$ cat config.mk
export PLATFORM = asap7
export DESIGN_NAME = axis_orb_result_sink
export DESIGN_NICKNAME = d
export VERILOG_FILES = /design/src/rtl/orb_stream_pkg.sv /design/src/rtl/orb_match_fifo.sv /design/src/rtl/axis_orb_result_sink.sv
export SDC_FILE = /design/constraint.sdc
export NUM_CORES = 1
export LEC_CHECK = 0
export ABC_AREA = 1
export BUFFER_PORTS_ARGS = -buffer_cell BUFx4_ASAP7_75t_R
export CAP_MARGIN = 40
export CORE_MARGIN = 1
export CORE_UTILIZATION = 60
export CORNER = TC
export CTS_BUF_LIST = BUFx16f_ASAP7_75t_R
export CTS_CLUSTER_DIAMETER = 30
export DETAILED_ROUTE_END_ITERATION = 16
export GPL_TIMING_DRIVEN = 0
export PLACE_DENSITY = 0.84
export SYNTH_ARGS = -nofsm -noshare
export SYNTH_HDL_FRONTEND = slang
export SYNTH_SLANG_ARGS = --single-unit
export TNS_END_PERCENT = 100
$ cat constraint.sdc
# times in ps, capacitances in fF
create_clock -name s_axis_aclk -period 670 [get_ports s_axis_aclk]
set_input_delay 67 -clock s_axis_aclk [delete_from_list [all_inputs] [get_ports s_axis_aclk]]
set_output_delay 67 -clock s_axis_aclk [all_outputs]
set_load 2 [all_outputs]
$ cat src/rtl/orb_stream_pkg.sv
// Shared definitions for the ORB result stream: word field positions,
// the sink FSM states and the packed match-pair layout.
package orb_stream_pkg;

    localparam int PIX_MSB = 31;
    localparam int PIX_LSB = 20;
    localparam int X_MSB   = 19;
    localparam int X_LSB   = 10;
    localparam int Y_MSB   = 9;
    localparam int Y_LSB   = 0;

    localparam int COORD_W = 10;
    localparam int PAIR_W  = 40;

    typedef enum logic [1:0] {
        IDLE   = 2'd0,
        RUN    = 2'd1,
        DONE   = 2'd2,
        RESYNC = 2'd3
    } state_t;

    typedef logic [PAIR_W-1:0] pair_t;

    // Pair layout is {y2, x2, y1, x1}, first-half coordinates in the low bits.
    function automatic pair_t make_pair(input logic [COORD_W-1:0] x1,
                                        input logic [COORD_W-1:0] y1,
                                        input logic [COORD_W-1:0] x2,
                                        input logic [COORD_W-1:0] y2);
        return {y2, x2, y1, x1};
    endfunction

endpackage

$ cat src/rtl/orb_match_fifo.sv
// Show-ahead FIFO for match pairs with occupancy count and synchronous clear.
// Latency: write visible at head next cycle; writes while full and reads while empty are ignored.
module orb_match_fifo #(
    parameter int DEPTH = 16,
    parameter int W     = 40
) (
    input  logic                     clk,
    input  logic                     rst_n,
    input  logic                     clr,
    input  logic                     wr_en,
    input  logic [W-1:0]             wr_data,
    input  logic                     rd_en,
    output logic [W-1:0]             rd_data,
    output logic                     full,
    output logic                     empty,
    output logic [$clog2(DEPTH):0]   count
);

    localparam int AW = $clog2(DEPTH);
    localparam logic [AW-1:0] PTR_ONE = AW'(1);
    localparam logic [AW:0]   CNT_ONE = (AW+1)'(1);
    localparam logic [AW:0]   CNT_MAX = (AW+1)'(DEPTH);

    logic [W-1:0]  mem [DEPTH];
    logic [AW-1:0] wr_ptr;
    logic [AW-1:0] rd_ptr;
    logic          do_wr;
    logic          do_rd;

    assign full  = (count == CNT_MAX);
    assign empty = (count == '0);
    assign do_wr = wr_en && !full;
    assign do_rd = rd_en && !empty;

    // Empty head reads as zero so the output never shows stale or unset storage.
    assign rd_data = empty ? '0 : mem[rd_ptr];

    always_ff @(posedge clk or negedge rst_n) begin
        if (!rst_n) begin
            wr_ptr <= '0;
            rd_ptr <= '0;
            count  <= '0;
        end else if (clr) begin
            wr_ptr <= '0;
            rd_ptr <= '0;
            count  <= '0;
        end else begin
            if (do_wr) wr_ptr <= wr_ptr + PTR_ONE;
            if (do_rd) rd_ptr <= rd_ptr + PTR_ONE;
            case ({do_wr, do_rd})
                2'b10:   count <= count + CNT_ONE;
                2'b01:   count <= count - CNT_ONE;
                default: count <= count;
            endcase
        end
    end

    always_ff @(posedge clk) begin
        if (do_wr) mem[wr_ptr] <= wr_data;
    end

endmodule

$ cat src/rtl/axis_orb_result_sink.sv
// AXI-Stream sink for ORB result words: pixel unpack, match-pair dedup FIFO, line/frame framing.
// Latency: pixel 1 cycle after accept; tready held low during DONE and while the match FIFO is full.
module axis_orb_result_sink
    import orb_stream_pkg::*;
#(
    parameter int H_ACTIVE   = 720,
    parameter int V_ACTIVE   = 480,
    parameter int FIFO_DEPTH = 16
) (
    input  logic                          s_axis_aclk,
    input  logic                          s_axis_aresetn,
    input  logic [31:0]                   s_axis_tdata,
    input  logic [3:0]                    s_axis_tkeep,
    input  logic                          s_axis_tlast,
    input  logic                          s_axis_tvalid,
    output logic                          s_axis_tready,
    output logic                          pix_valid,
    output logic [11:0]                   pix_rgb,
    output logic [9:0]                    pix_x,
    output logic [9:0]                    pix_y,
    input  logic                          match_rd_en,
    output logic [PAIR_W-1:0]             match_rd_data,
    output logic                          match_empty,
    output logic [$clog2(FIFO_DEPTH):0]   match_count,
    output logic                          frame_done,
    output logic [15:0]                   frame_cnt,
    input  logic                          status_clr,
    output logic                          line_err,
    output logic                          keep_err
);

    localparam logic [COORD_W-1:0] X_LAST = COORD_W'(H_ACTIVE - 1);
    localparam logic [COORD_W-1:0] Y_LAST = COORD_W'(V_ACTIVE - 1);

    state_t             state;
    logic               running;
    logic [COORD_W-1:0] x;
    logic [COORD_W-1:0] y;
    logic               parity;
    logic [COORD_W-1:0] x1;
    logic [COORD_W-1:0] y1;
    pair_t              last_pair;

    logic               fifo_full;
    logic               accept;
    logic               keep_ok;
    logic               in_frame;
    logic               good;
    logic [COORD_W-1:0] beat_x;
    logic [COORD_W-1:0] beat_y;
    pair_t              pair_cand;
    logic               push;

    // running keeps tready low until the first edge after reset release.
    assign s_axis_tready = running && (state != DONE) && !fifo_full;

    assign accept    = s_axis_tvalid && s_axis_tready;
    assign keep_ok   = (s_axis_tkeep == 4'hF);
    assign in_frame  = (state == IDLE) || (state == RUN);
    assign good      = accept && in_frame && keep_ok;
    assign beat_x    = s_axis_tdata[X_MSB:X_LSB];
    assign beat_y    = s_axis_tdata[Y_MSB:Y_LSB];
    assign pair_cand = make_pair(x1, y1, beat_x, beat_y);
    assign push      = good && parity && (pair_cand != '0) && (pair_cand != last_pair);

    orb_match_fifo #(
        .DEPTH (FIFO_DEPTH),
        .W     (PAIR_W)
    ) u_fifo (
        .clk     (s_axis_aclk),
        .rst_n   (s_axis_aresetn),
        .clr     (status_clr),
        .wr_en   (push),
        .wr_data (pair_cand),
        .rd_en   (match_rd_en),
        .rd_data (match_rd_data),
        .full    (fifo_full),
        .empty   (match_empty),
        .count   (match_count)
    );

    always_ff @(posedge s_axis_aclk or negedge s_axis_aresetn) begin
        if (!s_axis_aresetn) begin
            state      <= IDLE;
            running    <= 1'b0;
            x          <= '0;
            y          <= '0;
            parity     <= 1'b0;
            x1         <= '0;
            y1         <= '0;
            last_pair  <= '0;
            pix_valid  <= 1'b0;
            pix_rgb    <= '0;
            pix_x      <= '0;
            pix_y      <= '0;
            frame_done <= 1'b0;
            frame_cnt  <= '0;
            line_err   <= 1'b0;
            keep_err   <= 1'b0;
        end else begin
            running    <= 1'b1;
            frame_done <= 1'b0;
            pix_valid  <= good;
            if (good) begin
                pix_rgb <= s_axis_tdata[PIX_MSB:PIX_LSB];
                pix_x   <= x;
                pix_y   <= y;
                if (!parity) begin
                    x1     <= beat_x;
                    y1     <= beat_y;
                    parity <= 1'b1;
                end else begin
                    parity <= 1'b0;
                end
            end
            if (push) last_pair <= pair_cand;
            if (accept && !keep_ok) keep_err <= 1'b1;

            case (state)
                IDLE, RUN: begin
                    if (accept) begin
                        state <= RUN;
                        if (x == X_LAST) begin
                            if (s_axis_tlast) begin
                                x      <= '0;
                                parity <= 1'b0;
                                if (y == Y_LAST) begin
                                    // frame_done and frame_cnt land together with the DONE cycle.
                                    state      <= DONE;
                                    frame_done <= 1'b1;
                                    frame_cnt  <= frame_cnt + 16'd1;
                                end else begin
                                    y <= y + COORD_W'(1);
                                end
                            end else begin
                                line_err <= 1'b1;
                                state    <= RESYNC;
                            end
                        end else if (s_axis_tlast) begin
                            line_err <= 1'b1;
                            state    <= RESYNC;
                        end else begin
                            x <= x + COORD_W'(1);
                        end
                    end
                end
                RESYNC: begin
                    if (accept && s_axis_tlast) begin
                        x      <= '0;
                        parity <= 1'b0;
                        y      <= (y == Y_LAST) ? '0 : y + COORD_W'(1);
                        state  <= RUN;
                    end
                end
                DONE: begin
                    y     <= '0;
                    state <= RUN;
                end
                default: state <= IDLE;
            endcase

            if (status_clr) begin
                line_err  <= 1'b0;
                keep_err  <= 1'b0;
                last_pair <= '0;
            end
        end
    end

endmodule

$ cat asap7_excerpts/config.mk
# From asap7/config.mk (excerpt)
# The design's config.mk overrides what is set with ?=.
export DONT_USE_CELLS          = *x1p*_ASAP7* *xp*_ASAP7*
export DONT_USE_CELLS          += SDF* ICG*
export MIN_ROUTING_LAYER       ?= M2
export MIN_CLK_ROUTING_LAYER   ?= M4
export MAX_ROUTING_LAYER       ?= M7
$ cat asap7_excerpts/tech.lef
# From asap7/lef/asap7_tech_1x_201209.lef (excerpt)
LAYER M2
  TYPE ROUTING ;
  DIRECTION HORIZONTAL ;
  WIDTH 0.018 ;
  PITCH 0.045 0.036 ;
END M2
LAYER M3
  TYPE ROUTING ;
  DIRECTION VERTICAL ;
  PITCH 0.036 ;
  WIDTH 0.018 ;
END M3
LAYER M4
  TYPE ROUTING ;
  DIRECTION HORIZONTAL ;
  PITCH 0.048 ;
  WIDTH 0.024 ;
END M4
LAYER M5
  TYPE ROUTING ;
  DIRECTION VERTICAL ;
  PITCH 0.048 ;
  WIDTH 0.024 ;
END M5
LAYER M6
  TYPE ROUTING ;
  DIRECTION HORIZONTAL ;
  PITCH 0.064 ;
  WIDTH 0.032 ;
END M6
LAYER M7
  TYPE ROUTING ;
  DIRECTION VERTICAL ;
  PITCH 0.064 ;
  WIDTH 0.032 ;
  TYPE ROUTING ;
  DIRECTION VERTICAL ;
END M7
# From asap7/lef/asap7sc7p5t_28_R_1x_220121a.lef (excerpt)
SITE asap7sc7p5t
  CLASS CORE ;
  SIZE 0.054 BY 0.270 ;
END asap7sc7p5t
$ cat asap7_excerpts/setRC.tcl
# From asap7/setRC.tcl (excerpt)
# kohm/um and fF/um, for estimates until the routed wires are extracted.
set_layer_rc -layer M2 -resistance 4.62311E-02 -capacitance 1.84542E-01
set_layer_rc -layer M3 -resistance 3.63251E-02 -capacitance 1.53955E-01
set_layer_rc -layer M4 -resistance 2.03083E-02 -capacitance 1.89434E-01
set_layer_rc -layer M5 -resistance 1.93005E-02 -capacitance 1.71593E-01
set_layer_rc -layer M6 -resistance 1.18619E-02 -capacitance 1.76146E-01
set_layer_rc -layer M7 -resistance 1.25311E-02 -capacitance 1.47030E-01
set_wire_rc -signal -resistance 3.23151E-02 -capacitance 1.73323E-01
set_wire_rc -clock -resistance 5.13971E-02 -capacitance 1.44549E-01
$ cat asap7_excerpts/cells.lib
/* Excerpt of the cell library that the flow read, with its values unchanged. It holds, for a
   selection of cell families, the type with the most total area after synthesis (run 1). It also
   covers part of the worst setup path after layout (run 1). Some of that path's arcs have their
   delay table, in full. All files have the units and conditions of the first. Other cells,
   attributes and tables are omitted. */
/* asap7/lib/NLDM/asap7sc7p5t_AO_RVT_TT_nldm_211120.lib.gz */
library (asap7sc7p5t_AO_RVT_TT_nldm_211120) {
  delay_model : table_lookup;
  capacitive_load_unit (1,ff);
  leakage_power_unit : "1pW";
  time_unit : "1ps";
  voltage_unit : "1V";
  nom_temperature : 25;
  nom_voltage : 0.7;
  operating_conditions (PVT_0P7V_25C) {
    process : 1;
    temperature : 25;
    voltage : 0.7;
  }
  lu_table_template (delay_template_7x7_x1) {
    variable_1 : input_net_transition;
    variable_2 : total_output_net_capacitance;
  }
  cell (AO21x1_ASAP7_75t_R) {
    area : 0.08748;
    leakage_power () {
      value : 121.333;
    }
    pin (Y) {
      direction : output;
      function : "(A1 * A2) + (B)";
      max_capacitance : 46.08;
    }
    pin (A1) {
      direction : input;
      capacitance : 0.556025;
      rise_capacitance : 0.556025;
      fall_capacitance : 0.547479;
    }
    pin (A2) {
      direction : input;
      capacitance : 0.57002;
      rise_capacitance : 0.57002;
      fall_capacitance : 0.56961;
    }
    pin (B) {
      direction : input;
      capacitance : 0.570737;
      rise_capacitance : 0.56451;
      fall_capacitance : 0.570737;
    }
  }
  cell (AOI21x1_ASAP7_75t_R) {
    area : 0.11664;
    pin (Y) {
      direction : output;
      function : "(!A1 * !B) + (!A2 * !B)";
      max_capacitance : 23.04;
      timing () {
        related_pin : "A2";
        timing_sense : negative_unate;
        timing_type : combinational;
        cell_rise (delay_template_7x7_x1) {
          index_1 ("5, 10, 20, 40, 80, 160, 320");
          index_2 ("0.36, 0.72, 1.44, 2.88, 5.76, 11.52, 23.04");
          values ( \
            "8.81627, 10.2534, 13.0825, 18.6841, 29.846, 52.1161, 96.6249", \
            "10.205, 11.6247, 14.4887, 20.0967, 31.2791, 53.5571, 98.0454", \
            "12.4691, 14.1163, 17.1697, 22.8172, 33.9947, 56.2696, 100.784", \
            "15.6743, 17.6764, 21.3561, 27.8388, 39.3208, 61.6117, 106.311", \
            "20.0445, 22.7222, 27.3163, 35.4464, 48.9634, 72.4076, 117.14", \
            "26.1347, 29.6034, 35.6474, 46.218, 63.007, 91.2883, 138.723", \
            "35.3782, 39.8761, 47.9934, 61.3944, 83.2175, 118.549, 175.997" \
          );
        }
      }
    }
    pin (A1) {
      direction : input;
      capacitance : 1.11252;
      rise_capacitance : 1.09883;
      fall_capacitance : 1.11252;
    }
    pin (A2) {
      direction : input;
      capacitance : 0.963289;
      rise_capacitance : 0.963289;
      fall_capacitance : 0.962465;
    }
    pin (B) {
      direction : input;
      capacitance : 1.13437;
      rise_capacitance : 1.13437;
      fall_capacitance : 1.1324;
    }
  }
}
/* asap7/lib/NLDM/asap7sc7p5t_INVBUF_RVT_TT_nldm_220122.lib.gz */
library (asap7sc7p5t_INVBUF_RVT_TT_nldm_211120) {
  lu_table_template (delay_template_7x7_x1) {
    variable_1 : input_net_transition;
    variable_2 : total_output_net_capacitance;
  }
  cell (INVx1_ASAP7_75t_R) {
    area : 0.04374;
    pin (Y) {
      direction : output;
      function : "!A";
      max_capacitance : 46.08;
      timing () {
        related_pin : "A";
        timing_sense : negative_unate;
        timing_type : combinational;
        cell_rise (delay_template_7x7_x1) {
          index_1 ("5, 10, 20, 40, 80, 160, 320");
          index_2 ("0.72, 1.44, 2.88, 5.76, 11.52, 23.04, 46.08");
          values ( \
            "6.90715, 9.84125, 15.5755, 26.9756, 49.6911, 95.0852, 185.841", \
            "8.69936, 11.6159, 17.3129, 28.738, 51.4415, 96.774, 187.526", \
            "11.5932, 15.2686, 21.1646, 32.4575, 55.0418, 100.506, 191.151", \
            "15.6899, 20.6986, 28.2361, 39.9619, 62.513, 107.798, 198.791", \
            "21.0838, 28.1233, 38.7407, 54.3196, 77.9532, 123.03, 213.516", \
            "28.5652, 38.3047, 53.061, 74.7708, 106.1, 154.007, 243.749", \
            "38.8422, 52.0426, 72.259, 102.852, 146.785, 210.057, 305.864" \
          );
        }
      }
    }
    pin (A) {
      direction : input;
      capacitance : 0.619928;
      rise_capacitance : 0.619928;
      fall_capacitance : 0.619647;
    }
  }
}
/* asap7/lib/NLDM/asap7sc7p5t_OA_RVT_TT_nldm_211120.lib.gz */
library (asap7sc7p5t_OA_RVT_TT_nldm_211120) {
  lu_table_template (delay_template_7x7_x1) {
    variable_1 : input_net_transition;
    variable_2 : total_output_net_capacitance;
  }
  cell (OA211x2_ASAP7_75t_R) {
    area : 0.11664;
    pin (Y) {
      direction : output;
      function : "(A1 * B * C) + (A2 * B * C)";
      max_capacitance : 92.16;
      timing () {
        related_pin : "A2";
        timing_sense : positive_unate;
        timing_type : combinational;
        cell_fall (delay_template_7x7_x1) {
          index_1 ("5, 10, 20, 40, 80, 160, 320");
          index_2 ("1.44, 2.88, 5.76, 11.52, 23.04, 46.08, 92.16");
          values ( \
            "31.5578, 35.5282, 41.8861, 52.5695, 72.0952, 109.872, 184.95", \
            "32.887, 36.8456, 43.1907, 53.945, 73.4635, 111.245, 186.321", \
            "35.7935, 39.7477, 46.1009, 56.8596, 76.3913, 114.163, 189.254", \
            "42.454, 46.3592, 52.7151, 63.1819, 82.8913, 120.75, 195.743", \
            "53.2941, 57.3994, 63.9327, 74.7721, 94.315, 132.015, 206.982", \
            "68.507, 72.948, 79.8174, 90.9587, 110.754, 148.618, 223.711", \
            "90.3945, 95.163, 102.684, 114.278, 134.36, 172.45, 247.637" \
          );
        }
      }
    }
    pin (A1) {
      direction : input;
      capacitance : 0.488092;
      rise_capacitance : 0.483123;
      fall_capacitance : 0.488092;
    }
    pin (A2) {
      direction : input;
      capacitance : 0.516908;
      rise_capacitance : 0.516651;
      fall_capacitance : 0.516908;
    }
    pin (B) {
      direction : input;
      capacitance : 0.393812;
      rise_capacitance : 0.393812;
      fall_capacitance : 0.387549;
    }
    pin (C) {
      direction : input;
      capacitance : 0.404454;
      rise_capacitance : 0.404454;
      fall_capacitance : 0.395856;
    }
  }
  cell (OAI21x1_ASAP7_75t_R) {
    area : 0.11664;
    leakage_power () {
      value : 140.085;
    }
    pin (Y) {
      direction : output;
      function : "(!A1 * !A2) + (!B)";
      max_capacitance : 46.08;
    }
    pin (A1) {
      direction : input;
      capacitance : 1.1124;
      rise_capacitance : 1.1124;
      fall_capacitance : 1.09705;
    }
    pin (A2) {
      direction : input;
      capacitance : 0.952497;
      rise_capacitance : 0.952497;
      fall_capacitance : 0.952422;
    }
    pin (B) {
      direction : input;
      capacitance : 1.25069;
      rise_capacitance : 1.24855;
      fall_capacitance : 1.25069;
    }
  }
}
/* asap7/lib/NLDM/asap7sc7p5t_SEQ_RVT_TT_nldm_220123.lib */
library (asap7sc7p5t_SEQ_RVT_TT_nldm_220123) {
  cell (DFFHQNx1_ASAP7_75t_R) {
    area : 0.2916;
    leakage_power () {
      value : 229.737;
    }
    pin (QN) {
      direction : output;
      function : "IQN";
      max_capacitance : 46.08;
    }
    pin (CLK) {
      direction : input;
      capacitance : 0.474736;
      rise_capacitance : 0.474467;
      fall_capacitance : 0.474736;
    }
    pin (D) {
      direction : input;
      capacitance : 0.558822;
      rise_capacitance : 0.558822;
      fall_capacitance : 0.555706;
    }
    ff (IQN,IQNN) {
      clocked_on : "CLK";
      next_state : "!D";
    }
  }
}
/* asap7/lib/NLDM/asap7sc7p5t_SIMPLE_RVT_TT_nldm_211120.lib.gz */
library (asap7sc7p5t_SIMPLE_RVT_TT_nldm_211120) {
  cell (NAND2x1_ASAP7_75t_R) {
    area : 0.08748;
    leakage_power () {
      value : 91.2355;
    }
    pin (Y) {
      direction : output;
      function : "(!A) + (!B)";
      max_capacitance : 46.08;
    }
    pin (A) {
      direction : input;
      capacitance : 0.990183;
      rise_capacitance : 0.990183;
      fall_capacitance : 0.953971;
    }
    pin (B) {
      direction : input;
      capacitance : 0.990331;
      rise_capacitance : 0.988843;
      fall_capacitance : 0.990331;
    }
  }
  cell (NOR2x1_ASAP7_75t_R) {
    area : 0.08748;
    leakage_power () {
      value : 82.0628;
    }
    pin (Y) {
      direction : output;
      function : "(!A * !B)";
      max_capacitance : 46.08;
    }
    pin (A) {
      direction : input;
      capacitance : 1.00136;
      rise_capacitance : 0.963743;
      fall_capacitance : 1.00136;
    }
    pin (B) {
      direction : input;
      capacitance : 1.01718;
      rise_capacitance : 1.01718;
      fall_capacitance : 1.01471;
    }
  }
}
Use of the excerpt's cells after synthesis (run 1)
{"lib_cell": "DFFHQNx1", "n": 640, "area_um2": 186.624}
{"lib_cell": "OAI21x1", "n": 457, "area_um2": 53.304}
{"lib_cell": "AO21x1", "n": 564, "area_um2": 49.339}
{"lib_cell": "NOR2x1", "n": 348, "area_um2": 30.443}
{"lib_cell": "NAND2x1", "n": 294, "area_um2": 25.719}
{"lib_cell": "INVx1", "n": 345, "area_um2": 15.090}
{"lib_cell": "OA211x2", "n": 67, "area_um2": 7.815}
{"lib_cell": "AOI21x1", "n": 58, "area_um2": 6.765}
{"lib_cell": "other types (31)", "n": 1651, "area_um2": 204.251}
{"lib_cell": "total", "n": 4424, "area_um2": 579.351}

Worst setup path after layout (run 1), arc by arc
With extracted wires. A load is pins plus wire; the timer also models wire resistance, so a delay can differ from the table's value at that load.
{"block": "layout_launch", "path_type": "flip-flop to output port", "launch_clock_arrival_ps": 84.9}
{"lib_cell": "DFFASRHQNx1", "arc": "CLK->QN", "edge_in_out": "rise->fall", "input_wire_delay_ps": 0.0, "input_transition_ps": 20.8, "fanout": 4, "load_fF": 3.20, "cell_delay_ps": 73.9}
{"lib_cell": "INVx1", "arc": "A->Y", "edge_in_out": "fall->rise", "input_wire_delay_ps": 0.2, "input_transition_ps": 40.7, "fanout": 9, "load_fF": 12.36, "cell_delay_ps": 65.3}
{"lib_cell": "NAND2x1", "arc": "B->Y", "edge_in_out": "rise->fall", "input_wire_delay_ps": 0.3, "input_transition_ps": 117.3, "fanout": 7, "load_fF": 8.15, "cell_delay_ps": 57.8}
{"lib_cell": "BUFx2", "arc": "A->Y", "edge_in_out": "fall->fall", "input_wire_delay_ps": 0.9, "input_transition_ps": 79.4, "fanout": 10, "load_fF": 13.21, "cell_delay_ps": 59.4}
{"lib_cell": "BUFx2", "arc": "A->Y", "edge_in_out": "fall->fall", "input_wire_delay_ps": 2.0, "input_transition_ps": 53.6, "fanout": 10, "load_fF": 12.09, "cell_delay_ps": 51.3}
{"lib_cell": "OA211x2", "arc": "A2->Y", "edge_in_out": "fall->fall", "input_wire_delay_ps": 3.1, "input_transition_ps": 49.6, "fanout": 1, "load_fF": 0.69, "cell_delay_ps": 43.0}
{"lib_cell": "OR3x1", "arc": "A->Y", "edge_in_out": "fall->fall", "input_wire_delay_ps": 0.1, "input_transition_ps": 12.8, "fanout": 1, "load_fF": 2.64, "cell_delay_ps": 35.9}
{"lib_cell": "AOI21x1", "arc": "A2->Y", "edge_in_out": "fall->rise", "input_wire_delay_ps": 0.6, "input_transition_ps": 25.9, "fanout": 1, "load_fF": 2.08, "cell_delay_ps": 20.9}
{"lib_cell": "BUFx4", "arc": "A->Y", "edge_in_out": "rise->rise", "input_wire_delay_ps": 0.4, "input_transition_ps": 35.6, "fanout": 1, "load_fF": 2.26, "cell_delay_ps": 33.3}
{"block": "layout_capture", "t_arrival_ps": 533.4, "required_time_ps": 603.0, "setup_slack_ps": 69.6}

==> summary.md, run 1 <==
| Metric | Value |
|---|---|
| Run status | completed |
| Mapped Area | 579 sq um |
| FMAX | 1.67 GHz |
| Maximum root-to-sink buffer count | 3 |
| Wire length on M2 | around 5000 microns |
| Reg2reg end | u_fifo.count[3]$_DFFE_PN0P_ |
| Fillcell total | 4,882 |
| CP dominant cell by count | BUFx2 |
| CTS sink cnt | 789 |
| Sequential share of the synthesized area | between 40% and 50% |
| Via count | 45,035 |
| WS Path Type | flop to primary output |
| Number of buffers added on ports | 119 |
| Dominant synthesized flop cell | DFFHQNx1 |
| FF-to-FF path depth | 14 |
| Critical Path Start Type | flop |
| Share of cells above drive strength 1 | 25.7% |
| Largest net degree at the start of global routing | 51 |
| Post-Route WL | about 18,000 microns |
| TNS Setup | 0 ps |
| First-pass GRT wire length | 24,800 microns |
| Min-Delay Path Depth | 2 |
| TritonCTS buffer count | 43 |
| Die span in y | around 33 microns |
| Max-Cap Viols | 0 |
| Final setup fails | 0 |
| Worst Tran Pin Value | 119 ps |
| Synthesis-to-layout area growth | 7.88% |
| Iter 0 DRT Violations | 1,230 |
| Top-count cell post-synth | DFFHQNx1 |
| DR WL/cell | between 3 and 4 microns |
| Max H-tree Level | 2 |
| FP Rows | ~110 |
| Initial Utilization | between 60% and 70% |
| Post-layout util | around 66% |
| Die X-Extent | 33.1 microns |
| IO Count | 141 |
| RSZ-0062 raised after global routing | no |
| DRT Pass-1 Iters | 4 |
| Inserted Diodes | 0 |
| Critical-path top delay cell | DFFASRHQNx1 |
| Critical Path Max Stage Delay | 74 ps |
| Die area | 0.00109 sq mm |
| Top cells by area, synth | DFFHQNx1 32%, DFFASRHQNx1 9.7%, OAI21x1 9.2% |
| Core area | 954 sq um |
| Worst Path Required | 603 ps |
| DRC | 0 |
| Syn avg cell area | ~0.13 sq um |
| Routed length on M4 | 3300 microns |
| CP Data Arrival Time | 533 ps |
| Rel. slew slack | 62.9% |
| Synth unique cells | 39 |
| Critical path, cell by cell | INVx1 > NAND2x1 > BUFx2 > BUFx2 > OA211x2 > OR3x1 > AOI21x1 > BUFx4 |
| Clock insertion delay at the later pin of the skew report | 88 ps |
| Min-delay worst type | primary input to flop |
| Flop2flop setup slack | 139 ps |
| Post-synth ARST share | 18.9% |
| Pwr Density | 5750 mW/mm^2 |
| Reg-to-reg startpoint | u_fifo.count[3]$_DFFE_PN0P_ |
| CP endpoint kind | primary output |
| Fin crit share | 89.6% |
| Hold EP | pix_rgb[11]$_DFFE_PN0P_ |
| Worst IR drop on VDD | approximately 3.3 mV |
| Seq cells post-synth | 789 |
| Hold path startpoint | s_axis_tdata[31] |
| Tot Pwr | 3.59 mW |
| Root cell of the clock tree | BUFx16f |
| Fin nets | approximately 4,800 |
| Post-synth top area share | 32.2% |
| Tot GR Track Use | 18.8% |
| GPL Wtd Cong | 0.673 |
| Clk_skew | 12.3 ps |
| Critical Path Fanout Max | 10 |
| Period minus WS final | approximately 600 ps |
| Placed wire-length estimate | 12,800 microns |
| DR vias/cell | slightly below 9 |
| Leading area contributor after synthesis | DFFHQNx1 |
| Reg clk slew, reported paths | approximately 21 ps |
| Final ANT Viol Nets | 0 |
| Slew Viols, Final | 0 |
| Cell count after synthesis | 4,424 |
| Post-CTS sizing | 0 |
| Synth Warn # | 1 |
| WL M3 | 8380 microns |
| Leakage dissipation | 640 nW |
| CTS tree | done |
| Post-synth top cells | 640 x DFFHQNx1, 564 x AO21x1, 457 x OAI21x1 |
| Endpoints failing hold | 0 |
| Grt ovf | 0 |
| Vias in the first global route | 38,837 |
| Area of the multi-input gates | around 290 sq um |
| Storage cell area | 243 sq um |
==> placed cells by master, fill, tap and decap left out, types with 4 or more instances in the layout <==
cell type,n
NOR2x2,5
BUFx3,55
BUFx2,341
AO221x1,66
TIEHIx1,150
BUFx6f,11
BUFx5,7
BUFx16f,49
AO22x1,40
DFFASRHQNx1,149
OA21x2,429
BUFx4,122
XNOR2x2,29
AND3x1,223
INVx1,352
XOR2x2,33
INVx3,7
OA211x2,67
OR3x1,179
OAI21x1,457
NAND2x1,294
AOI21x1,58
BUFx12f,13
AO21x1,564
AND4x1,7
INVx2,14
NOR2x1,348
DFFHQNx1,640
OR4x1,8
NAND3x1,4
AND2x2,35
==> state kept, by name, summed over array words and instances (netlist names) <==
| register | flops |
|---|---|
| state | 2 |
| frame_cnt | 16 |
| last_pair | 40 |
| y1 | 10 |
| u_fifo.mem | 640 |
| u_fifo.count | 5 |
| keep_err | 1 |
| x | 10 |
| pix_rgb | 12 |
| y | 10 |
| running | 1 |
| line_err | 1 |
| u_fifo.wr_ptr | 4 |
| x1 | 10 |
| pix_valid | 1 |
| pix_y | 10 |
| pix_x | 10 |
| parity | 1 |
| u_fifo.rd_ptr | 4 |
| frame_done | 1 |
==> kinds of logic (layout without fill, tap and decap cells) <==
kind of cell / Yosys count / after routing / synth area share, %
simple gates: 1109 / 1109 / 17.0
flops: 789 / 789 / 42.0
compound gates: 1685 / 1685 / 30.5
fa+ha+maj: 2 / 2 / 0.0705
buf+inv: 776 / 978 / 8.80
other cells: 1 / 150 / 0.00755
xor+xnor: 62 / 62 / 1.72
==> worst max-delay path by stage <==
stage / slack [ps] / endpoint / depth (start not counted) / from
2_1_floorplan: 204 / u_fifo.count[3]$_DFFE_PN0P_ / 13 / u_fifo.count[3]$_DFFE_PN0P_
3_3_place_gp: 156 / u_fifo.count[3]$_DFFE_PN0P_ / 14 / u_fifo.count[3]$_DFFE_PN0P_
3_5_place_dp: 144 / u_fifo.count[3]$_DFFE_PN0P_ / 14 / u_fifo.count[3]$_DFFE_PN0P_
4_1_cts: 84 / match_rd_data[19] / 9 / u_fifo.rd_ptr[1]$_DFFE_PN0P_
5_1_grt: 72 / match_rd_data[29] / 9 / u_fifo.rd_ptr[1]$_DFFE_PN0P_
6_report: 70 / match_rd_data[32] / 8 / u_fifo.rd_ptr[1]$_DFFE_PN0P_
==> critical path, delay by kind of cell, from the launching register on <==
| kind | cells | cell delay (ps) |
|---|---|---|
| AND/OR/NAND/NOR | 2 | 94 |
| buffers and inverters | 4 | 209 |
| AO/OA/AOI/OAI | 2 | 64 |
| flip-flops | 1 | 74 |
==> timing repair <==
action,in CTS,in global routing
endpoints found under the setup margin,0,0
hold buffers,3,0
setup buffers,0,0
hold endpoints to repair,23,0
==> routing by layer <==
metal / track usage [%] / share of wire (%)
M7: 0.444 / 0.27
M6: 0.364 / 0.45
M5: 6.43 / 5.6
M4: 8.16 / 19
M3: 37.5 / 47
M2: 39.8 / 28
==> metrics by stage <==
step           hold WS [ps]  worst slack [ps]  area [sq um]  instances
2_1_floorplan          45.8               204           586       4573
3_3_place_gp           50.4               156           606       4978
3_5_place_dp           51.0               144           608       4981
4_1_cts                2.02              83.7           625       5061
5_1_grt                5.91              71.6           625       5061
6_report               6.27              69.6           625       5061
==> layout make-up <==
class | instances | area share (%)
clock buffers | 48 | 2.46
flip-flops and latches | 789 | 38.9
repair buffers | 125 | 2.17
tie cells | 150 | 1.05
inverters | 349 | 2.46
well taps | 286 | 1.33
multi-input cells | 2858 | 45.6
clock inverters | 29 | 0.296
plain buffers | 427 | 5.69
==> power by group <==
| part | leakage [nW] | switching (mW) | internal [mW] |
|---|---|---|---|
| Combinational | 455 | 0.606 | 0.442 |
| Sequential | 160 | 0.0837 | 1.44 |
| Clock | 26.3 | 0.509 | 0.506 |
(Power assumes the default switching activity.)
==> run 2, diff against run 1 <==
--- a/config.mk
+++ b/config.mk
@@ -12,10 +12,11 @@
 export CORE_UTILIZATION = 60
 export CORNER = TC
 export CTS_BUF_LIST = BUFx16f_ASAP7_75t_R
-export CTS_CLUSTER_DIAMETER = 30
+export CTS_CLUSTER_DIAMETER = 10
 export DETAILED_ROUTE_END_ITERATION = 16
 export GPL_TIMING_DRIVEN = 0
 export PLACE_DENSITY = 0.84
+export SLEW_MARGIN = 20
 export SYNTH_ARGS = -nofsm -noshare
 export SYNTH_HDL_FRONTEND = slang
 export SYNTH_SLANG_ARGS = --single-unit
==> constraint.sdc (replaced) <==
# times in ps, capacitances in fF
create_clock -name s_axis_aclk -period 670 [get_ports s_axis_aclk]
set_input_delay 201 -clock s_axis_aclk [delete_from_list [all_inputs] [get_ports s_axis_aclk]]
set_output_delay 201 -clock s_axis_aclk [all_outputs]
set_load 2 [all_outputs]
==> run 2 against run 1 <==
  * Clock-buffer cell count is the same
  * Final cell count is the same
  * Register-to-register slack lost 4 ps
  * Combinational power is essentially flat
  * Die area is the same
  * Hold slack gained 44 ps
  * Clock skew grew 0.49 ps
  * Clock power is essentially flat
  * Setup slack lost 68 ps
  * Fmax shrank 10%
  * Global-route usage is essentially flat
  * Sequential share of layout area shrank 0.066 points
==> summary.md, run 2 (same netlist as run 1, synthesis figures left out) <==
| Metric | Value |
|---|---|
| Pwr Density | 5790 mW/mm^2 (+0.71%) |
| Grt ovf | 0 (unchanged) |
| Fillcell total | 4,893 (+0.23%) |
| Critical Path Start Type | flop |
| Rel. slew slack | 62.6% (-0.30 points) |
| Worst setup startpoint | u_fifo.rd_ptr[1]$_DFFE_PN0P_ |
| Initial Utilization | 60.7% (unchanged) |
| CP Data Arrival Time | 468 ps (-66 ps) |
| Most common cell after layout, fill and taps aside | DFFHQNx1 |
| Fin crit share | 99.8% (+10 points) |
| Pre-CTS setup slack | 34.8 ps (-109 ps) |
| Hold path startpoint | u_fifo.mem[4][39]$_DFFE_PP_ |
| CP endpoint kind | primary output |
| Flop2flop setup slack | 135 ps (-4 ps) |
| TritonCTS buffer count | 44 (+2.3%) |
| Max-Cap Viols | 0 (unchanged) |
| DRT Pass-1 Iters | 5 (+1) |
| Vias in the first global route | 38,818 (-0.049%) |
| Routed length on M4 | 3260 microns (-1.3%) |
| Reg-to-reg startpoint | u_fifo.count[3]$_DFFE_PN0P_ |
| FP Rows | 114 (unchanged) |
| Min-Delay Path Depth | 1 (-1) |
| Placed wire-length estimate | 12,800 microns (about the same) |
| RSZ-0062 raised after global routing | no |
| Die area | 0.00109 sq mm (unchanged) |
| FF-to-FF path depth | 14 (unchanged) |
| DRC | 0 (unchanged) |
| Run status | completed |
| Worst Tran Pin Value | 120 ps (+0.952 ps) |
| Fin nets | 4,785 (-0.042%) |
| CTS sink cnt | 789 (unchanged) |
| Die span in y | 33.1 microns (unchanged) |
| TNS Setup | 0 ps (unchanged) |
| Final Worst Setup Slack | 1.25 ps (-68.4 ps) |
| Leakage dissipation | 642 nW (+0.24%) |
| Iter 0 DRT Violations | 1,142 (-7.2%) |
| GPL Wtd Cong | 0.673 (unchanged) |
| Root cell of the clock tree | BUFx16f |
| Clock insertion delay at the later pin of the skew report | 88 ps (about the same) |
| WL M3 | 8400 microns (+0.16%) |
| FMAX | 1.50 GHz (-10%) |
| Wire length on M2 | 5080 microns (+0.83%) |
| Area of the multi-input gates | 285 sq um (about the same) |
| IO Count | 141 (unchanged) |
| Period minus WS final | 669 ps (+68.4 ps) |
| First-pass GRT wire length | 24,800 microns (-0.13%) |
| Largest register FFs | 640 (unchanged) |
| Die X-Extent | 33.1 microns (unchanged) |
| Largest net degree at the start of global routing | 51 (unchanged) |
| Fin cells | 5,061 (unchanged) |
| Min-delay worst type | flop to flop |
| WS Path Type | flop to primary output |
| Clk_skew | 12.7 ps (+0.489 ps) |
| CTS tree | done |
| Final setup fails | 0 (unchanged) |
| Maximum root-to-sink buffer count | 3 (unchanged) |
| Reg2reg end | u_fifo.count[3]$_DFFE_PN0P_ |
| Core area | 954 sq um (unchanged) |
| Post-Place Cells | 4,981 (unchanged) |
| Biggest regs | u_fifo.mem (640), last_pair (40), frame_cnt (16) |
| Synthesis-to-layout area growth | 8.07% |
| Critical Path Fanout Max | 10 (unchanged) |
| Hold EP | u_fifo.mem[4][39]$_DFFE_PP_ |
| Via count | 44,973 (-0.14%) |
| Endpoints failing hold | 0 (unchanged) |
| Inserted Diodes | 0 (unchanged) |
| Worst IR drop on VDD | 3.78 mV (+15%) |
| Post-Route WL | 17,800 microns (about the same) |
| Reg clk slew, reported paths | 18 ps (-2 ps) |
| Register with the most flip-flops | u_fifo.mem |
| Number of buffers added on ports | 119 (unchanged) |
| Tot GR Track Use | 18.8% (-0.023 points) |
| DR vias/cell | 8.89 (-0.14%) |
| DR WL/cell | 3.53 microns (about the same) |
| Share of cells above drive strength 1 | 25.8% (+0.10 points) |
| Final ANT Viol Nets | 0 (unchanged) |
| Commonest non-fill, non-tap cells in the layout | 640 x DFFHQNx1, 564 x AO21x1, 457 x OAI21x1 |
| Worst Path Required | 469 ps (-134 ps) |
| Slew Viols, Final | 0 (unchanged) |
| Storage cell area | 243 sq um (unchanged) |
| Max H-tree Level | 2 (unchanged) |
[run 2: power by group]
part / switching, mW / internal [mW] / leakage, nW
clock network: 0.534 / 0.514 / 27.4
registers: 0.0838 / 1.44 / 160
logic: 0.605 / 0.443 / 455
total: 1.22 / 2.40 / 642
[run 2: metrics by stage]
stage          hold slack [ps]  utilization [%]  power (mW)  cell area (sq um)
2_1_floorplan             49.4                -        2.26                586
3_3_place_gp              50.4             63.6        2.58                606
3_5_place_dp              51.0             63.7        2.59                608
4_1_cts                   51.0             65.6        3.59                626
5_1_grt                   51.5             65.6        3.67                626
6_report                  50.7             65.6        3.62                626
[run 2: how the worst max path moves through the flow]
stage / endpoint / slack [ps] / cells after the start
CTS: match_rd_data[29] / 3 / 9
global placement: u_fifo.mem[2][3]$_DFFE_PP_ / 40 / 13
floorplan: u_fifo.count[3]$_DFFE_PN0P_ / 94 / 15
finish: match_rd_data[32] / 1 / 8
detailed placement: u_fifo.mem[2][6]$_DFFE_PP_ / 35 / 13
global route: match_rd_data[15] / 3 / 8
[run 2: layout make-up]
class                           instances  area share (%)
Multi-Input combinational cell       2858            45.6
Buffer                                427            5.70
Sequential cell                       789            38.8
Clock inverter                         32           0.470
Tie cell                              150            1.05
Tap cell                              286            1.33
Timing Repair Buffer                  122            2.13
Inverter                              349            2.46
Clock buffer                           48            2.46
[run 2: repair_timing]
action | in CTS | in global routing
endpoints found under the hold margin | 0 | 0
hold buffers | 0 | 0
gates resized for setup | 5 | 4
gates cloned | 0 | 0
setup endpoints to repair | 40 | 16
setup buffers | 0 | 0
[run 2: critical path, stage by stage (launching register included)]
cell and delay (ps):
DFFASRHQNx1 78, INVx3 37, NAND2x2 29, BUFx2 49
BUFx2 51, OA211x2 43, OR3x1 36, AOI21x1 21
BUFx4 33
[run 2: routing by layer]
layer,vias to the layer above,part of all wire (%),track usage [%]
M1,15376,-,-
M2,24117,28,39.8
M3,4734,47,37.5
M4,688,18,8.10
M5,48,5.6,6.52
M6,10,0.43,0.409
M7,-,0.16,0.272
==> run 3, diff against run 2 <==
--- a/config.mk
+++ b/config.mk
@@ -11,7 +11,6 @@
 export CORE_MARGIN = 1
 export CORE_UTILIZATION = 60
 export CORNER = TC
-export CTS_BUF_LIST = BUFx16f_ASAP7_75t_R
 export CTS_CLUSTER_DIAMETER = 10
 export DETAILED_ROUTE_END_ITERATION = 16
 export GPL_TIMING_DRIVEN = 0
==> run 3 against run 2 <==
  * The flow now finishes with violations (negative setup slack)
  * Clock-buffer cell count up 14
  * First-iteration DRC count down 0.26%
  * Sequential power about the same
  * Utilization up 0.19 points
  * Power up 1.3%
  * Clock skew down 0.27 ps
  * Die area unchanged
  * Combinational power about the same
  * Critical path depth unchanged
  * Design area up 0.28%
  * Critical path type unchanged
  * Flip-flop and latch count unchanged
==> summary.md, run 3 (same netlist as run 1, synthesis figures left out) <==
| Metric | Value |
|---|---|
| Worst Tran Pin Value | 111 ps (-8.72 ps) |
| Initial Utilization | 60.7% (unchanged) |
| Clock insertion delay at the later pin of the skew report | 106 ps (+18 ps) |
| Final setup fails | 3 (+3) |
| Grt ovf | 0 (unchanged) |
| Maximum root-to-sink buffer count | 3 (unchanged) |
| Root cell of the clock tree | BUFx8 |
| Largest net degree at the start of global routing | 51 (unchanged) |
| Fillcell total | 4,878 (-0.31%) |
| Logic gate share of total power | 28.6% (-0.3 points) |
| Storage cell area | 243 sq um (unchanged) |
| Placed wire-length estimate | 12,800 microns (unchanged) |
| IO Count | 141 (unchanged) |
| Most common cell after layout, fill and taps aside | DFFHQNx1 |
| Max-Cap Viols | 0 (unchanged) |
| Critical Path Start Type | flop |
| Tot Pwr | 3.67 mW (+1.3%) |
| Biggest regs | u_fifo.mem (640), last_pair (40), frame_cnt (16) |
| Run status | complete, but fails checks |
| Leakage dissipation | 646 nW (+0.58%) |
| Switching Power | 1.22 mW (-0.19%) |
| Number of buffers added on ports | 119 (unchanged) |
| Commonest non-fill, non-tap cells in the layout | 640 x DFFHQNx1, 564 x AO21x1, 457 x OAI21x1 |
| Hold_ws | 50.7 ps (+0.0143 ps) |
| Pre-CTS setup slack | 34.8 ps (unchanged) |
| Iter 0 DRT Violations | 1,139 (-0.26%) |
| Fin crit share | 101% (+0.76 points) |
| CTS sink cnt | 789 (unchanged) |
| Clk_skew | 12.5 ps (-0.265 ps) |
| DRC | 0 (unchanged) |
| TNS Setup | -7.24 ps (-7.24 ps) |
| GPL Wtd Cong | 0.673 (unchanged) |
| DRT Pass-1 Iters | 6 (+1) |
| Die area | 0.00109 sq mm (unchanged) |
| Pwr Density | 5850 mW/mm^2 (+1.1%) |
| Worst IR drop on VDD | 3.54 mV (-6.5%) |
| Failing checks | negative setup slack |
| Register with the most flip-flops | u_fifo.mem |
| First-pass GRT wire length | 24,800 microns (about the same) |
| Sequential power share | 41.5% (-0.6 points) |
| Slew Viols, Final | 0 (unchanged) |
| Synthesis-to-layout area growth | 8.37% |
| RSZ-0062 raised after global routing | yes |
| Post-layout util | 65.8% (+0.19 points) |
| Share of cells above drive strength 1 | 26.0% (+0.17 points) |
| Power share of the clock group | 29.9% (+0.9 points) |
| DR vias/cell | 8.93 (+0.54%) |
| CTS tree | done |
| Period minus WS final | 674 ps (+5.07 ps) |
| Internal power | 2.45 mW (+2.1%) |
| Min-delay worst type | flop to flop |
| Via count | 45,241 (+0.60%) |
| Post-Route WL | 17,900 microns (+0.10%) |
| Die X-Extent | 33.1 microns (unchanged) |
| Final ANT Viol Nets | 0 (unchanged) |
| Critical Path Fanout Max | 10 (unchanged) |
| Inserted Diodes | 0 (unchanged) |
| FP Rows | 114 (unchanged) |
| Busiest grt layer | M2 |
| Area of the multi-input gates | 285 sq um (unchanged) |
| Core area | 954 sq um (unchanged) |
| CP Data Arrival Time | 473 ps (+5 ps) |
| Largest register FFs | 640 (unchanged) |
| GRT M4 Usage | 8.02% (-0.076 points) |
| Max H-tree Level | 2 (unchanged) |
| Worst Path Required | 469 ps (about the same) |
| Reg clk slew, reported paths | 18 ps (about the same) |
| Endpoints failing hold | 0 (unchanged) |
| Tot GR Track Use | 18.8% (about the same) |
| DR WL/cell | 3.53 microns (about the same) |
| FMAX | 1.48 GHz (-0.75%) |
| CP endpoint kind | primary output |
| Final Worst Setup Slack | -3.82 ps (-5.07 ps) |
| GRT M2 Usage | 39.9% (+0.099 points) |
| Fin nets | 4,788 (+0.063%) |
| Vias in the first global route | 38,859 (+0.11%) |
| Die span in y | 33.1 microns (unchanged) |
| WS Path Type | flop to primary output |
| Rel. slew slack | 65.3% (+2.7 points) |
| Switching Share | 33.3% (-0.51 points) |
| TritonCTS buffer count | 44 (unchanged) |
| M3 GRT Util | 37.5% (+0.059 points) |
[run 3: per-stage QoR]
stage / std cells / instance area, sq um
after CTS: 5060 / 627
after global routing: 5064 / 628
after detailed placement: 4981 / 608
final: 5064 / 628
after global placement: 4978 / 606
after floorplan: 4573 / 586
[run 3: critical path, cell delays in order, from the launching register on]
cell,delay [ps]
DFFASRHQNx1,82
BUFx3,44
BUFx3,42
BUFx3,42
AO21x1,31
AO21x1,25
AO221x1,34
AOI21x1,21
BUFx4,35
[run 3: area by class of cell]
cell class              instances  share of cell area (%)
clock inverters                18                   0.348
tie cells                     150                    1.04
inverters                     349                    2.46
plain buffers                 426                    5.71
well taps                     286                    1.33
flip-flops and latches        789                    38.7
clock buffers                  62                    2.77
multi-input cells            2858                    45.4
repair buffers                126                    2.18
[run 3: power groups by stage]
stage | Sequential, mW | Clock [mW] | Combinational [mW]
floorplan | 1.55 | 0 | 0.705
global placement | 1.57 | 0 | 1.02
detailed placement | 1.57 | 0 | 1.03
CTS | 1.53 | 1.08 | 1.03
global route | 1.53 | 1.12 | 1.07
finish | 1.52 | 1.10 | 1.05
[run 3: per-layer routing]
layer	wire length [microns]	vias to the layer above
M7	51	-
M6	65	22
M4	3290	715
M3	8400	4894
M5	997	50
M2	5060	24178
M1	-	15382
[run 3: path summary, 6_finish.rpt]
path	cells past startpoint	slack [ps]	start	endpoint
min reg2reg	1	51	u_fifo.mem[4][13]$_DFFE_PP_	u_fifo.mem[4][13]$_DFFE_PP_
max in group asynchronous	2	462	s_axis_aresetn	last_pair[8]$_DFFE_PN0P_
max	8	-4	u_fifo.rd_ptr[0]$_DFFE_PN0P_	match_rd_data[36]
min	1	51	u_fifo.mem[4][13]$_DFFE_PP_	u_fifo.mem[4][13]$_DFFE_PP_
max reg2reg	14	137	u_fifo.count[3]$_DFFE_PN0P_	u_fifo.count[3]$_DFFE_PN0P_
min in group asynchronous	1	99	s_axis_aresetn	pix_x[4]$_DFFE_PN0P_
[run 3: what timing repair did]
item / 4_1_cts / 5_1_grt
pin swaps: 0 / 1
hold buffers: 0 / 0
resized for setup: 11 / 14
setup buffers: 0 / 4
setup endpoints to repair: 40 / 37
